$ cat src/rtl/page_rank_top.sv
// PageRank accelerator wrapper: sweeps a page range one page per cycle, sums
// degree-scaled base ranks, and exposes activity counters on a perf ring.
module page_rank_top #(
  parameter logic [31:0] INIT_RANK = 32'd1024,
  parameter logic [15:0] MODULE_ID = 16'd1
) (
  input  logic        clk,
  input  logic        reset,
  output logic        io_in_ready,
  input  logic        io_in_valid,
  input  logic        io_in_bits_done,
  input  logic [31:0] io_in_bits_startPageId,
  input  logic [31:0] io_in_bits_length,
  input  logic        io_out_ready,
  output logic        io_out_valid,
  output logic [31:0] io_out_bits_out,
  input  logic        io_pcIn_valid,
  input  logic        io_pcIn_bits_request,
  input  logic [15:0] io_pcIn_bits_moduleId,
  input  logic [7:0]  io_pcIn_bits_portId,
  input  logic [15:0] io_pcIn_bits_pcValue,
  input  logic [3:0]  io_pcIn_bits_pcType,
  output logic        io_pcOut_valid,
  output logic        io_pcOut_bits_request,
  output logic [15:0] io_pcOut_bits_moduleId,
  output logic [7:0]  io_pcOut_bits_portId,
  output logic [15:0] io_pcOut_bits_pcValue,
  output logic [3:0]  io_pcOut_bits_pcType
);

  typedef enum logic [1:0] {IDLE, RUN, OUT} state_t;

  state_t      state_q;
  logic        in_ready_q, out_valid_q;
  logic [31:0] ptr_q, rem_q, acc_q, result_q, jobs_q;
  logic [31:0] cnt_run_q, cnt_in_q, cnt_out_q, cnt_stall_q;

  logic        in_hs, out_hs, out_stall;
  logic [31:0] page_rank, acc_sum;
  logic [31:0] sel_cnt;

  assign in_hs     = io_in_valid & in_ready_q;
  assign out_hs    = out_valid_q & io_out_ready;
  assign out_stall = out_valid_q & ~io_out_ready;

  // Rank of a page is the base rank scaled down by its (ptr mod 4) degree class.
  assign page_rank = INIT_RANK >> ptr_q[1:0];
  assign acc_sum   = acc_q + page_rank;

  assign io_in_ready     = in_ready_q;
  assign io_out_valid    = out_valid_q;
  assign io_out_bits_out = result_q;

  always_ff @(posedge clk or negedge reset) begin
    if (!reset) begin
      state_q     <= IDLE;
      in_ready_q  <= 1'b1;
      out_valid_q <= 1'b0;
      ptr_q       <= '0;
      rem_q       <= '0;
      acc_q       <= '0;
      result_q    <= '0;
      jobs_q      <= '0;
    end else begin
      case (state_q)
        IDLE: begin
          if (in_hs) begin
            if (io_in_bits_done) begin
              result_q    <= jobs_q;
              state_q     <= OUT;
              in_ready_q  <= 1'b0;
              out_valid_q <= 1'b1;
            end else if (io_in_bits_length == 32'd0) begin
              result_q    <= '0;
              jobs_q      <= jobs_q + 32'd1;
              state_q     <= OUT;
              in_ready_q  <= 1'b0;
              out_valid_q <= 1'b1;
            end else begin
              ptr_q      <= io_in_bits_startPageId;
              rem_q      <= io_in_bits_length;
              acc_q      <= '0;
              state_q    <= RUN;
              in_ready_q <= 1'b0;
            end
          end
        end
        RUN: begin
          acc_q <= acc_sum;
          ptr_q <= ptr_q + 32'd1;
          rem_q <= rem_q - 32'd1;
          if (rem_q == 32'd1) begin
            result_q    <= acc_sum;
            jobs_q      <= jobs_q + 32'd1;
            state_q     <= OUT;
            out_valid_q <= 1'b1;
          end
        end
        OUT: begin
          if (io_out_ready) begin
            state_q     <= IDLE;
            out_valid_q <= 1'b0;
            in_ready_q  <= 1'b1;
          end
        end
        default: begin
          state_q     <= IDLE;
          in_ready_q  <= 1'b1;
          out_valid_q <= 1'b0;
        end
      endcase
    end
  end

  always_ff @(posedge clk or negedge reset) begin
    if (!reset) begin
      cnt_run_q   <= '0;
      cnt_in_q    <= '0;
      cnt_out_q   <= '0;
      cnt_stall_q <= '0;
    end else begin
      if (state_q == RUN) cnt_run_q <= cnt_run_q + 32'd1;
      if (in_hs)          cnt_in_q <= cnt_in_q + 32'd1;
      if (out_hs)         cnt_out_q <= cnt_out_q + 32'd1;
      if (out_stall)      cnt_stall_q <= cnt_stall_q + 32'd1;
    end
  end

  always_comb begin
    sel_cnt = '0;
    case (io_pcIn_bits_pcType)
      4'd0:    sel_cnt = cnt_run_q;
      4'd1:    sel_cnt = cnt_in_q;
      4'd2:    sel_cnt = cnt_out_q;
      4'd3:    sel_cnt = cnt_stall_q;
      default: sel_cnt = '0;
    endcase
  end

  // Requests addressed to us turn into responses; all other ring traffic passes through.
  always_ff @(posedge clk or negedge reset) begin
    if (!reset) begin
      io_pcOut_valid         <= 1'b0;
      io_pcOut_bits_request  <= 1'b0;
      io_pcOut_bits_moduleId <= '0;
      io_pcOut_bits_portId   <= '0;
      io_pcOut_bits_pcValue  <= '0;
      io_pcOut_bits_pcType   <= '0;
    end else begin
      io_pcOut_valid         <= io_pcIn_valid;
      io_pcOut_bits_moduleId <= io_pcIn_bits_moduleId;
      io_pcOut_bits_portId   <= io_pcIn_bits_portId;
      io_pcOut_bits_pcType   <= io_pcIn_bits_pcType;
      if (io_pcIn_valid && io_pcIn_bits_request && io_pcIn_bits_moduleId == MODULE_ID) begin
        io_pcOut_bits_request <= 1'b0;
        io_pcOut_bits_pcValue <= sel_cnt[15:0];
      end else begin
        io_pcOut_bits_request <= io_pcIn_bits_request;
        io_pcOut_bits_pcValue <= io_pcIn_bits_pcValue;
      end
    end
  end

endmodule

$ cat config.mk
export PLATFORM = ihp-sg13g2
export DESIGN_NAME = page_rank_top
export DESIGN_NICKNAME = d
export VERILOG_FILES = /design/src/rtl/page_rank_top.sv
export SDC_FILE = /design/constraint.sdc
export NUM_CORES = 1
export LEC_CHECK = 0
export BUFFER_PORTS_ARGS = -buffer_cell sg13g2_buf_2
export CAP_MARGIN = 20
export CORE_UTILIZATION = 40
export CTS_CLUSTER_DIAMETER = 120
export DETAILED_ROUTE_END_ITERATION = 12
export PLACE_DENSITY = 0.59
export SETUP_SLACK_MARGIN = 0.4
export SLEW_MARGIN = 30
export SYNTH_ARGS = -nofsm -noshare
export SYNTH_HDL_FRONTEND = slang
export SYNTH_SLANG_ARGS = --single-unit
$ cat constraint.sdc
create_clock -name clk -period 2.2 [get_ports clk]
set_clock_uncertainty 0.05 [all_clocks]
set_input_delay 0.22 -clock clk [delete_from_list [all_inputs] [get_ports clk]]
set_output_delay 0.22 -clock clk [all_outputs]
set_load 0.03 [all_outputs]
==> results of run 1 <==
-- through the flow --
stage,utilization (%),hold WS (ps),instance area (um2)
after detailed placement,43.8,226,22700
after CTS,48.3,14.4,25000
after global routing,49.0,2.71,25400
after global placement,43.8,222,22700
after floorplan,-,202,20900
final,49.0,44.2,25400
-- per-layer routing --
metal   part of all wire [%]  global-route usage [%]  vias to the layer above
Metal3                    43                    11.9                       79
Metal4                   1.1                       0                        0
Metal2                    55                    19.0                     4075
Metal5                     0                       0                        -
Metal1                     -                       -                     4809
-- cells by family (layout without fill, tap and decap cells) --
kind of cell    after synthesis  count (layout)  share of synthesized area (%)
compound gates              242             242                           11.4
xor+xnor                    120             120                           8.32
mux                          33              33                           2.86
buf+inv                     126             456                           4.81
flops                       237             237                           55.5
simple gates                381             381                           17.2
-- worst register-to-register path: stages (launching register included) --
cell and delay, ps:
sg13g2_dfrbpq_2 190, sg13g2_nor3_2 120, sg13g2_nand4_1 130, sg13g2_buf_2 110, sg13g2_nor4_2 200, sg13g2_a22oi_1 190
sg13g2_buf_1 110, sg13g2_buf_1 60, sg13g2_buf_1 60, sg13g2_buf_1 60, sg13g2_buf_1 60, sg13g2_buf_1 60
sg13g2_buf_1 60, sg13g2_buf_1 70, sg13g2_buf_2 80, sg13g2_xnor2_1 80
-- cell type report --
| cell class | count | area [um2] |
|---|---|---|
| Clock buffer | 42 | 1690 |
| Multi-Input combinational cell | 776 | 8430 |
| Sequential cell | 237 | 11600 |
| Timing Repair Buffer | 371 | 3440 |
| Inverter | 43 | 234 |
| Fill cell | 2952 | 26400 |
-- power groups by stage --
stage	registers (W)	clock network [W]	logic (W)
2_1_floorplan	0.00745	0	0.00139
3_3_place_gp	0.00731	0	0.00238
3_5_place_dp	0.00732	0	0.00241
4_1_cts	0.00729	0.00378	0.00247
5_1_grt	0.00737	0.00394	0.00277
6_report	0.00729	0.00373	0.00250
-- synthesized netlist by cell type (all sizes together), types with 2 or more instances --
library cell	instances	share of area [%]
nor2	71	2.5
buf	83	3.7
mux2	33	2.9
and2	30	1.3
dfrbpq	237	55
nand3b	2	0.12
xor2	42	2.9
and3	5	0.30
a21oi	49	2.1
nand2b	9	0.39
a21o	24	1.5
nand3	64	2.8
nand4	25	1.3
and4	5	0.35
nor2b	5	0.22
o21ai	110	4.8
a22oi	59	3.1
xnor2	78	5.4
or4	2	0.14
inv	43	1.1
nand2	93	3.2
nor4	33	2.5
or2	5	0.22
nor3	31	1.7
-- sequential cells by signal (all words and copies together) (netlist names), 2 cells and up --
register / flops
ptr_q: 2
state_q: 2
io_out_bits_out: 32
cnt_in_q: 16
io_pcOut_bits_moduleId: 16
acc_q: 25
io_pcOut_bits_portId: 8
io_pcOut_bits_pcType: 4
io_pcOut_bits_pcValue: 16
rem_q: 32
cnt_stall_q: 16
cnt_run_q: 16
jobs_q: 32
cnt_out_q: 16
-- worst max-delay path by stage --
stage	to	slack [ps]
final	jobs_q[0]	390
after global placement	rem_q[6]	160
after floorplan	jobs_q[16]	630
after global routing	jobs_q[0]	260
after detailed placement	jobs_q[15]	130
after CTS	jobs_q[15]	370
-- repair_timing --
| action | 4_1_cts | 5_1_grt |
|---|---|---|
| setup endpoints to repair | 50 | 90 |
| pin swaps | 7 | 19 |
| endpoints found under the hold margin | 29 | 0 |
| gates resized for setup | 7 | 32 |
| hold buffers | 29 | 0 |
| setup buffers | 13 | 33 |
| gates cloned | 0 | 0 |
==> Implementation_results.wiki, run 1 <==
{| class="wikitable"
! Metric !! Value
|-
| Endpoint arrival time on the critical path || a little under 2000 ps
|-
| Setup Viol. Count Final || 0
|-
| IO Count || about 200
|-
| Maximum clock rate || 551 MHz
|-
| Hold violation count in the final report || 0
|-
| Worst setup path start || rem_q[18]
|-
| Ordered list of cells on the worst path || nor3_2 > nand4_1 > buf_2 > nor4_2 > a22oi_1 > buf_1 > buf_1 > buf_1 > buf_1 > buf_1 > buf_1 > buf_1 > buf_1 > buf_2 > xnor2_1
|-
| Standby leakage power || 1810 nW
|-
| DR DRC count || 0
|-
| DRT Metal2 WL || around 23 mm
|-
| Endpoint of the worst hold path || io_pcOut_bits_request
|-
| Type of the most critical hold path || primary input to flop
|-
| Peak supply drop || 7.28 mV
|-
| Final weighted congestion in routability-driven placement || 0.491
|-
| Worst path most repeated cell || sg13g2_buf_1
|-
| CORE AREA || 51800 um2
|-
| Hold wc startpoint || io_pcIn_bits_request
|-
| Total inserted antenna cells || 0
|-
| Chip width || 264 um
|-
| Initial DRC count || 400
|-
| Critical Path End Type || flop
|-
| Vertical die dimension || 264 um
|-
| Number of cells traversed by the worst register-to-register path || 15
|-
| Most common cell after layout, fill and taps aside || sg13g2_dfrbpq_1
|-
| Longest Clk Path Bufs || 3
|-
| Number of max-fanout violations in the final report || 0
|-
| Synthesized net count || 1254
|-
| Max-cap check violation count || 0
|-
| Maximum level of the CTS H-tree || 3
|-
| Number of buffers created by CTS || 39
|-
| CP startpoint kind || flop
|-
| CP delay by family, top || buffers and inverters
|-
| Vias in the first global route || 9184
|-
| CTS clock-pin slew for the worst setup and hold paths || roughly 30 ps
|-
| Via count of the routed design || 8963
|-
| First-pass GRT wire length || 62.9 mm
|-
| Commonest cells after routing, fill and taps aside || 231 x sg13g2_dfrbpq_1, 185 x sg13g2_buf_2, 142 x sg13g2_buf_1
|-
| Area growth, synth to finish || 21.3%
|-
| Fin Setup TNS || 0 ps
|-
| Portion of the clock cycle consumed by the worst path in the final layout || approximately 80%
|-
| Total overflow reported by the global router || 0
|-
| Clock network fraction of total power || between 20% and 30%
|-
| Path length in cells of the critical path || 15
|-
| Design Power || ~0.014 W
|-
| Final Max Slew Viols || 0
|-
| Power per cell area || 532 nW/um2
|-
| Category of the critical setup timing path || flop to flop
|-
| Initial core utilization || 40.4%
|-
| Critical-path cell with the highest stage delay || sg13g2_nor4_2
|-
| R2r startpoint || rem_q[18]
|-
| CP max FO || 3
|-
| Most instantiated flip-flop cell in the synthesis netlist || sg13g2_dfrbpq_1
|-
| Final min period || 1810 ps
|-
| Switch share || a little under a quarter
|-
| Overall Global Routing Usage || between 7 and 8%
|-
| Number of placement rows || 60
|-
| Placed instance count || 1352
|-
| Critical Path RT || 2310 ps
|-
| Total detailed-routing wirelength || 40.8 mm
|-
| Post-Syn Area per Cell || 18.4 um2
|-
| Clock Tree Root || sg13g2_buf_8
|-
| Slack of the worst reg-to-reg path || 390 ps
|-
| Port bufs || ~160
|-
| Worst flop-to-flop path endpoint || jobs_q[0]
|-
| Minimum setup slack after placement || approximately 130 ps
|-
| Relative slew slack || 80.3%
|-
| Antenna viol nets, final || 0
|-
| Total half-perimeter wirelength after legalization and detailed placement || 30.4 mm
|-
| Mapped cell area || 20900 um2
|-
| Largest net degree at the start of global routing || 9
|-
| Fraction of layout instances using a drive strength above 1 || 20.1%
|-
| Routed length per placed instance || 27.8 um
|-
| Slew of the pin with the lowest slew margin || 495 ps
|-
| Portion of total power attributed to combinational logic || between 15 and 20%
|-
| Non-Filler Instances || between 1000 and 1500
|-
| Number of synthesized register bits || 237
|-
| Length of routed Metal3 wiring || approximately 18 mm
|-
| Slowest Stage Delay on Critical Path || 200 ps
|-
| Switching power of the nets || 0.00322 W
|-
| Distinct cell type count of the synthesized netlist || 33
|-
| Worst Hold Depth || 2
|-
| Number of sinks driven by the clock tree || 237
|-
| Gate count of the mapped netlist || 1139
|-
| Post-layout net count || 1583
|-
| CP Buf/Inv Count || 10
|-
| Sequential cell fraction of total power || roughly 54%
|-
| Count of synthesis-stage warnings from yosys || 1
|-
| Well-tap cell count || 0
|-
| First-pass iteration count of the detailed router || 4
|-
| Insertion delay of the later-clocked pin in the worst-skew pair || about 290 ps
|-
| Detailed-route vias per instance || 6.10
|-
| Setup ws final || roughly 390 ps
|-
| Antenna violations before repair || 0
|-
| TritonCTS clock tree || done
|-
| Total length of routed Metal4 wires || between 400 and 500 um
|-
| Unrepaired setup endpoints after global routing || true
|-
| Area enclosed by the die boundary || a little under 70000 um2
|-
| Run status || complete, no violations
|-
| Portion of the post-synthesis area used by sequential elements || a little under three fifths
|-
| Internal power || between 0.01 and 0.015 W
|}
Power figures use the tool's default switching activity.
==> run 2, diff against run 1 <==
--- a/config.mk
+++ b/config.mk
@@ -10,7 +10,7 @@
 export CORE_UTILIZATION = 40
 export CTS_CLUSTER_DIAMETER = 120
 export DETAILED_ROUTE_END_ITERATION = 12
-export PLACE_DENSITY = 0.59
+export PLACE_DENSITY = 0.61
 export SETUP_SLACK_MARGIN = 0.4
 export SLEW_MARGIN = 30
 export SYNTH_ARGS = -nofsm -noshare
==> constraint.sdc (replaced) <==
create_clock -name clk -period 1.65 [get_ports clk]
set_clock_uncertainty 0.05 [all_clocks]
set_input_delay 0.165 -clock clk [delete_from_list [all_inputs] [get_ports clk]]
set_output_delay 0.165 -clock clk [all_outputs]
set_load 0.03 [all_outputs]
==> Implementation_results.wiki, run 2 (synthesized netlist as in run 1, its figures left out) <==
{| class="wikitable"
! Metric !! Value
|-
| Total inserted antenna cells || 0 (unchanged)
|-
| First-pass iteration count of the detailed router || 5 (+1)
|-
| Number of buffers created by CTS || 39 (unchanged)
|-
| Slowest Stage Delay on Critical Path || 190 ps (about the same)
|-
| Commonest cells after routing, fill and taps aside || 241 x sg13g2_buf_1, 218 x sg13g2_buf_2, 207 x sg13g2_dfrbpq_1
|-
| Maximum clock rate || 593 MHz (+7.5%)
|-
| Hold violation count in the final report || 0 (unchanged)
|-
| Total overflow reported by the global router || 0 (unchanged)
|-
| Final weighted congestion in routability-driven placement || 0.528 (+7.4%)
|-
| Worst setup path start || rem_q[11]
|-
| Ordered list of cells on the worst path || nor3_2 > nand4_1 > buf_4 > nor4_2 > buf_1 > buf_2 > nand2_2 > buf_1 > buf_1 > buf_1 > buf_1 > buf_1 > buf_1 > buf_1 > and2_1
|-
| Initial core utilization || 40.4% (unchanged)
|-
| Power per cell area || 671 nW/um2 (+26%)
|-
| CP startpoint kind || flop
|-
| Standby leakage power || 1680 nW (-7.3%)
|-
| Number of sinks driven by the clock tree || 237 (unchanged)
|-
| Peak supply drop || 26.9 mV (+270%)
|-
| DR DRC count || 0 (unchanged)
|-
| Clock Tree Root || sg13g2_buf_8
|-
| Routed length per placed instance || 26.7 um (-4.1%)
|-
| Largest net degree at the start of global routing || 9 (unchanged)
|-
| Number of filler instances in the final layout || 2700 (-8.5%)
|-
| Run status || complete, but fails checks
|-
| Total detailed-routing wirelength || 44.5 mm (+8.9%)
|-
| Longest Clk Path Bufs || 3 (unchanged)
|-
| Final Max Slew Viols || 0 (unchanged)
|-
| CORE AREA || 51800 um2 (unchanged)
|-
| CTS clock-pin slew for the worst setup and hold paths || 30 ps (about the same)
|-
| Design Power || 0.0193 W (+43%)
|-
| Vias in the first global route || 10284 (+12%)
|-
| Worst flop-to-flop path endpoint || state_q[0]
|-
| Minimum setup slack after placement || -105 ps (-235 ps)
|-
| Fraction of layout instances using a drive strength above 1 || 29.9% (+9.8 points)
|-
| Vertical die dimension || 264 um (unchanged)
|-
| Path length in cells of the critical path || 15 (unchanged)
|-
| CP max FO || 2 (-1)
|-
| R2r startpoint || rem_q[11]
|-
| Final min period || 1690 ps (-127 ps)
|-
| Well-tap cell count || 0 (unchanged)
|-
| Maximum level of the CTS H-tree || 3 (unchanged)
|-
| CP delay by family, top || buffers and inverters
|-
| Post-layout net count || 1782 (+13%)
|-
| Chip width || 264 um (unchanged)
|-
| Number of placement rows || 60 (unchanged)
|-
| TritonCTS clock tree || done
|-
| Endpoint arrival time on the critical path || 1810 ps (-120 ps)
|-
| First-pass GRT wire length || 68.4 mm (+8.8%)
|-
| Relative slew slack || 80.1% (-0.17 points)
|-
| Fin Setup TNS || -59.8 ps (-59.8 ps)
|-
| Portion of the clock cycle consumed by the worst path in the final layout || 102% (+20 points)
|-
| Slack of the worst reg-to-reg path || -40 ps (-420 ps)
|-
| Area enclosed by the die boundary || 69600 um2 (unchanged)
|-
| Area growth, synth to finish || 37.6%
|-
| CP Buf/Inv Count || 10 (unchanged)
|-
| Detailed-route vias per instance || 5.90 (-3.2%)
|-
| Worst path most repeated cell || sg13g2_buf_1
|-
| Violations in the final reports || negative setup slack
|-
| Type of the most critical hold path || primary input to flop
|-
| Setup ws final || -37.1 ps (-423 ps)
|-
| Category of the critical setup timing path || flop to flop
|-
| Antenna viol nets, final || 0 (unchanged)
|-
| Antenna violations before repair || 0 (unchanged)
|-
| Setup Viol. Count Final || 4 (+4)
|-
| IO Count || 195 (unchanged)
|-
| Total half-perimeter wirelength after legalization and detailed placement || 32.0 mm (+5.3%)
|-
| Number of cells traversed by the worst register-to-register path || 15 (unchanged)
|-
| Slew of the pin with the lowest slew margin || 499 ps (+4.32 ps)
|-
| Critical Path End Type || flop
|-
| Overall Global Routing Usage || 8.16% (+0.60 points)
|-
| Number of max-fanout violations in the final report || 0 (unchanged)
|-
| Instance area after placement || 24000 um2 (+5.5%)
|-
| Unrepaired setup endpoints after global routing || true
|-
| Most common cell after layout, fill and taps aside || sg13g2_buf_1
|-
| Initial DRC count || 452 (+13%)
|-
| Port bufs || 164 (unchanged)
|-
| Critical Path RT || 1770 ps (-540 ps)
|-
| Max-cap check violation count || 0 (unchanged)
|-
| Hold wc startpoint || io_in_bits_startPageId[0]
|-
| Via count of the routed design || 9847 (+9.9%)
|-
| Capturing element of the worst setup path || state_q[0]
|-
| Share of the core filled with cells in the final layout || 55.6% (+6.6 points)
|-
| Insertion delay of the later-clocked pin in the worst-skew pair || 290 ps (about the same)
|-
| Critical-path cell with the highest stage delay || sg13g2_dfrbpq_2
|-
| Final cell area excluding filler cells || 28800 um2 (+13%)
|}
run 2: changes by cell type in the layout (fill, tap and decap cells not counted), moves of 21 or more:
| cell | change |
|---|---|
| sg13g2_a21oi_2 | +21 |
| sg13g2_dfrbpq_2 | +24 |
| sg13g2_nor2_2 | +22 |
| sg13g2_buf_2 | +33 |
| sg13g2_buf_1 | +99 |
| sg13g2_a21oi_1 | -21 |
| sg13g2_dfrbpq_1 | -24 |
| sg13g2_buf_8 | +35 |
| sg13g2_nor2_1 | -22 |
run 2: timing repair:
item,CTS,global route
gates resized for setup,153,88
setup endpoints to repair,146,154
setup buffers,91,33
pin swaps,69,79
endpoints found under the hold margin,43,1
hold buffers,43,1
run 2: where the power goes:
| part | total (W) | switching (W) | internal (W) |
|---|---|---|---|
| combinational | 0.00475 | 0.00249 | 0.00226 |
| sequential | 0.00963 | 0.000435 | 0.00919 |
| clock | 0.00497 | 0.00171 | 0.00326 |
| total | 0.0193 | 0.00463 | 0.0147 |
run 2: routing by layer:
metal / wire length, um / vias to the layer above / global-route usage, %
Metal1: - / 5215 / -
Metal2: 24200 / 4473 / 19.8
Metal3: 19500 / 157 / 13.4
Metal4: 775 / 2 / 0
Metal5: 17 / - / 0
run 2: layout make-up:
cell class	count	area (um2)	area share, %
repair buffers	570	6390	22.2
multi-input cells	776	8850	30.7
flip-flops and latches	237	11700	40.5
inverters	43	234	0.812
clock buffers	42	1690	5.85
run 2: through the flow:
| step | cells | hold slack, ps |
|---|---|---|
| after floorplan | 1139 | 147 |
| after global placement | 1458 | 206 |
| after detailed placement | 1458 | 206 |
| after CTS | 1634 | 5.07 |
| after global routing | 1668 | 9.21 |
| final | 1668 | 40.6 |
run 2: how the worst min path moves through the flow:
stage | endpoint | slack [ps] | cells past startpoint
after global routing | ptr_q[0] | 9 | 3
after CTS | io_pcOut_bits_pcValue[13] | 5 | 2
final | ptr_q[0] | 40 | 3
after floorplan | io_pcOut_bits_moduleId[0] | 150 | 0
after detailed placement | io_pcOut_bits_portId[6] | 210 | 1
after global placement | io_pcOut_bits_portId[1] | 210 | 1
run 2: worst register-to-register path, stage delays in order (launching register included):
cell,delay [ps]
sg13g2_dfrbpq_2,190
sg13g2_nor3_2,130
sg13g2_nand4_1,130
sg13g2_buf_4,110
sg13g2_nor4_2,180
sg13g2_buf_1,110
sg13g2_buf_2,80
sg13g2_nand2_2,50
sg13g2_buf_1,70
sg13g2_buf_1,70
sg13g2_buf_1,70
sg13g2_buf_1,70
sg13g2_buf_1,70
sg13g2_buf_1,70
sg13g2_buf_1,70
sg13g2_and2_1,60
==> run 3, diff against run 2 <==
--- a/config.mk
+++ b/config.mk
@@ -7,6 +7,7 @@
 export LEC_CHECK = 0
 export BUFFER_PORTS_ARGS = -buffer_cell sg13g2_buf_2
 export CAP_MARGIN = 20
+export CORE_MARGIN = 20
 export CORE_UTILIZATION = 40
 export CTS_CLUSTER_DIAMETER = 120
 export DETAILED_ROUTE_END_ITERATION = 12
==> Implementation_results.wiki, run 3 (synthesized netlist as in run 1, its figures left out) <==
{| class="wikitable"
! Metric !! Value
|-
| Type of the most critical hold path || primary input to flop
|-
| Maximum clock rate || 605 MHz (+2.0%)
|-
| Number of buffers created by CTS || 39 (unchanged)
|-
| Slowest Stage Delay on Critical Path || 210 ps (+20 ps)
|-
| Power per cell area || 669 nW/um2 (-0.36%)
|-
| CP Buf/Inv Count || 3 (-7)
|-
| Endpoint arrival time on the critical path || 1770 ps (-40 ps)
|-
| CP max FO || 5 (+3)
|-
| Placed instance count || 1451 (-0.48%)
|-
| R2r startpoint || rem_q[16]
|-
| Fin Setup TNS || -4.63 ps (+55.2 ps)
|-
| Final Max Slew Viols || 0 (unchanged)
|-
| Longest Clk Path Bufs || 3 (unchanged)
|-
| Category of the critical setup timing path || flop to flop
|-
| Maximum level of the CTS H-tree || 3 (unchanged)
|-
| Relative slew slack || 85.9% (+5.8 points)
|-
| Total overflow reported by the global router || 0 (unchanged)
|-
| Antenna violations before repair || 0 (unchanged)
|-
| Minimum setup slack after placement || -280 ps (-175 ps)
|-
| CP delay by family, top || simple AND/OR/NAND/NOR gates
|-
| Port bufs || 164 (unchanged)
|-
| Internal power || 0.0146 W (-0.79%)
|-
| Most common cell after layout, fill and taps aside || sg13g2_buf_1
|-
| Chip width || 269 um (+1.9%)
|-
| Area growth, synth to finish || 36.7%
|-
| Hold violation count in the final report || 0 (unchanged)
|-
| CP startpoint kind || flop
|-
| Ordered list of cells on the worst path || nor3_2 > nand4_1 > buf_2 > nor4_2 > a22oi_1 > buf_4 > or4_1 > buf_4 > nor4_2 > xor2_1
|-
| TritonCTS clock tree || done
|-
| Initial core utilization || 41.1% (+0.68 points)
|-
| Total half-perimeter wirelength after legalization and detailed placement || 32.0 mm (about the same)
|-
| IO Count || 195 (unchanged)
|-
| Violations in the final reports || negative setup slack
|-
| Vias in the first global route || 10056 (-2.2%)
|-
| Fraction of layout instances using a drive strength above 1 || 27.3% (-2.6 points)
|-
| Routed length per placed instance || 26.3 um (-1.4%)
|-
| Vertical die dimension || 269 um (+1.9%)
|-
| Well-tap cell count || 0 (unchanged)
|-
| CTS clock-pin slew for the worst setup and hold paths || 30 ps (about the same)
|-
| Insertion delay of the later-clocked pin in the worst-skew pair || 300 ps (about the same)
|-
| Setup Viol. Count Final || 2 (-2)
|-
| Setup ws final || -3.31 ps (+33.8 ps)
|-
| Via count of the routed design || 9750 (-0.99%)
|-
| Peak supply drop || 12.7 mV (-53%)
|-
| Critical-path cell with the highest stage delay || sg13g2_or4_1
|-
| Final min period || 1650 ps (-33.8 ps)
|-
| Area enclosed by the die boundary || 72300 um2 (+3.8%)
|-
| Clock network fraction of total power || 25.8% (about the same)
|-
| Sequential cell fraction of total power || 50.4% (+0.6 points)
|-
| Overall Global Routing Usage || 7.65% (-0.51 points)
|-
| Unrepaired setup endpoints after global routing || true
|-
| Post-layout net count || 1783 (+0.056%)
|-
| Slew of the pin with the lowest slew margin || 353 ps (-147 ps)
|-
| Switch share || 23.8% (-0.19 points)
|-
| Worst setup path start || rem_q[16]
|-
| CORE AREA || 51000 um2 (-1.7%)
|-
| Critical Path End Type || flop
|-
| Run status || complete, but fails checks
|-
| Hold wc startpoint || io_pcIn_bits_pcValue[4]
|-
| Portion of the clock cycle consumed by the worst path in the final layout || 100% (-2.0 points)
|-
| Portion of total power attributed to combinational logic || 23.8% (-0.7 points)
|-
| Standby leakage power || 1630 nW (-2.9%)
|-
| Antenna viol nets, final || 0 (unchanged)
|-
| Clock Tree Root || sg13g2_buf_8
|-
| Total inserted antenna cells || 0 (unchanged)
|-
| Largest net degree at the start of global routing || 9 (unchanged)
|-
| Switching power of the nets || 0.00455 W (-1.8%)
|-
| Commonest cells after routing, fill and taps aside || 264 x sg13g2_buf_1, 217 x sg13g2_dfrbpq_1, 203 x sg13g2_buf_2
|-
| Detailed-route vias per instance || 5.84 (-1.0%)
|-
| Number of placement rows || 59 (-1.7%)
|-
| Critical Path RT || 1770 ps (about the same)
|-
| First-pass GRT wire length || 66.5 mm (-2.8%)
|-
| First-pass iteration count of the detailed router || 5 (unchanged)
|-
| Max-cap check violation count || 0 (unchanged)
|-
| Non-Filler Instances || 1669 (+0.060%)
|-
| Number of max-fanout violations in the final report || 0 (unchanged)
|-
| Total detailed-routing wirelength || 43.9 mm (-1.4%)
|-
| DR DRC count || 0 (unchanged)
|-
| Initial DRC count || 472 (+4.4%)
|-
| Number of sinks driven by the clock tree || 237 (unchanged)
|-
| Final weighted congestion in routability-driven placement || 0.527 (-0.21%)
|}
-- run 3: worst paths after layout --
path	end	slack (ps)	cells after the start
max	jobs_q[19]	-3	10
min	io_pcOut_bits_pcValue[4]	50	2
max reg2reg	jobs_q[19]	-3	10
min reg2reg	cnt_out_q[15]	230	1
max in group asynchronous	io_pcOut_bits_request	660	6
min in group asynchronous	acc_q[29]	140	1
-- run 3: cell type report --
cell class	count	area [um2]
Fill cell	2659	22300
Sequential cell	237	11600
Multi-Input combinational cell	776	8790
Timing Repair Buffer	571	6270
Clock buffer	42	1690
Inverter	43	236
-- run 3: power by group through the flow --
stage	sequential, W	combinational (W)	clock [W]
global placement	0.00966	0.00354	0
finish	0.00965	0.00455	0.00495
floorplan	0.00996	0.00219	0
global route	0.00973	0.00495	0.00524
detailed placement	0.00968	0.00358	0
CTS	0.00963	0.00436	0.00501
-- run 3: worst register-to-register path, stage by stage, from the launching register on --
cell             delay, ps
sg13g2_dfrbpq_2        180
sg13g2_nor3_2          110
sg13g2_nand4_1         130
sg13g2_buf_2           120
sg13g2_nor4_2          160
sg13g2_a22oi_1         110
sg13g2_buf_4           110
sg13g2_or4_1           210
sg13g2_buf_4           120
sg13g2_nor4_2          100
sg13g2_xor2_1          120
-- run 3: per-stage QoR --
step	total power, W	hold slack [ps]	area, um2	util [%]
3_5_place_dp	0.0133	206	23800	46.7
2_1_floorplan	0.0121	147	21500	-
4_1_cts	0.0190	16.9	27800	54.5
3_3_place_gp	0.0132	206	23800	46.7
5_1_grt	0.0199	6.80	28600	56.2
6_report	0.0191	48.2	28600	56.2
-- run 3: timing repair --
| item | in CTS | in global routing |
|---|---|---|
| setup buffers | 72 | 59 |
| hold buffers | 45 | 0 |
| resized for setup | 120 | 85 |
| pin swaps | 59 | 71 |
| endpoints found under the setup margin | 147 | 167 |
| hold endpoints to repair | 45 | 0 |
-- run 3: layer usage --
metal / wire (um) / up-vias / share of wire (%) / track usage, %
Metal4: 798 / 4 / 1.8 / 0.113
Metal5: 6 / - / 0.014 / 0
Metal3: 19300 / 149 / 44 / 12.4
Metal1: - / 5201 / - / -
Metal2: 23700 / 4396 / 54 / 18.7
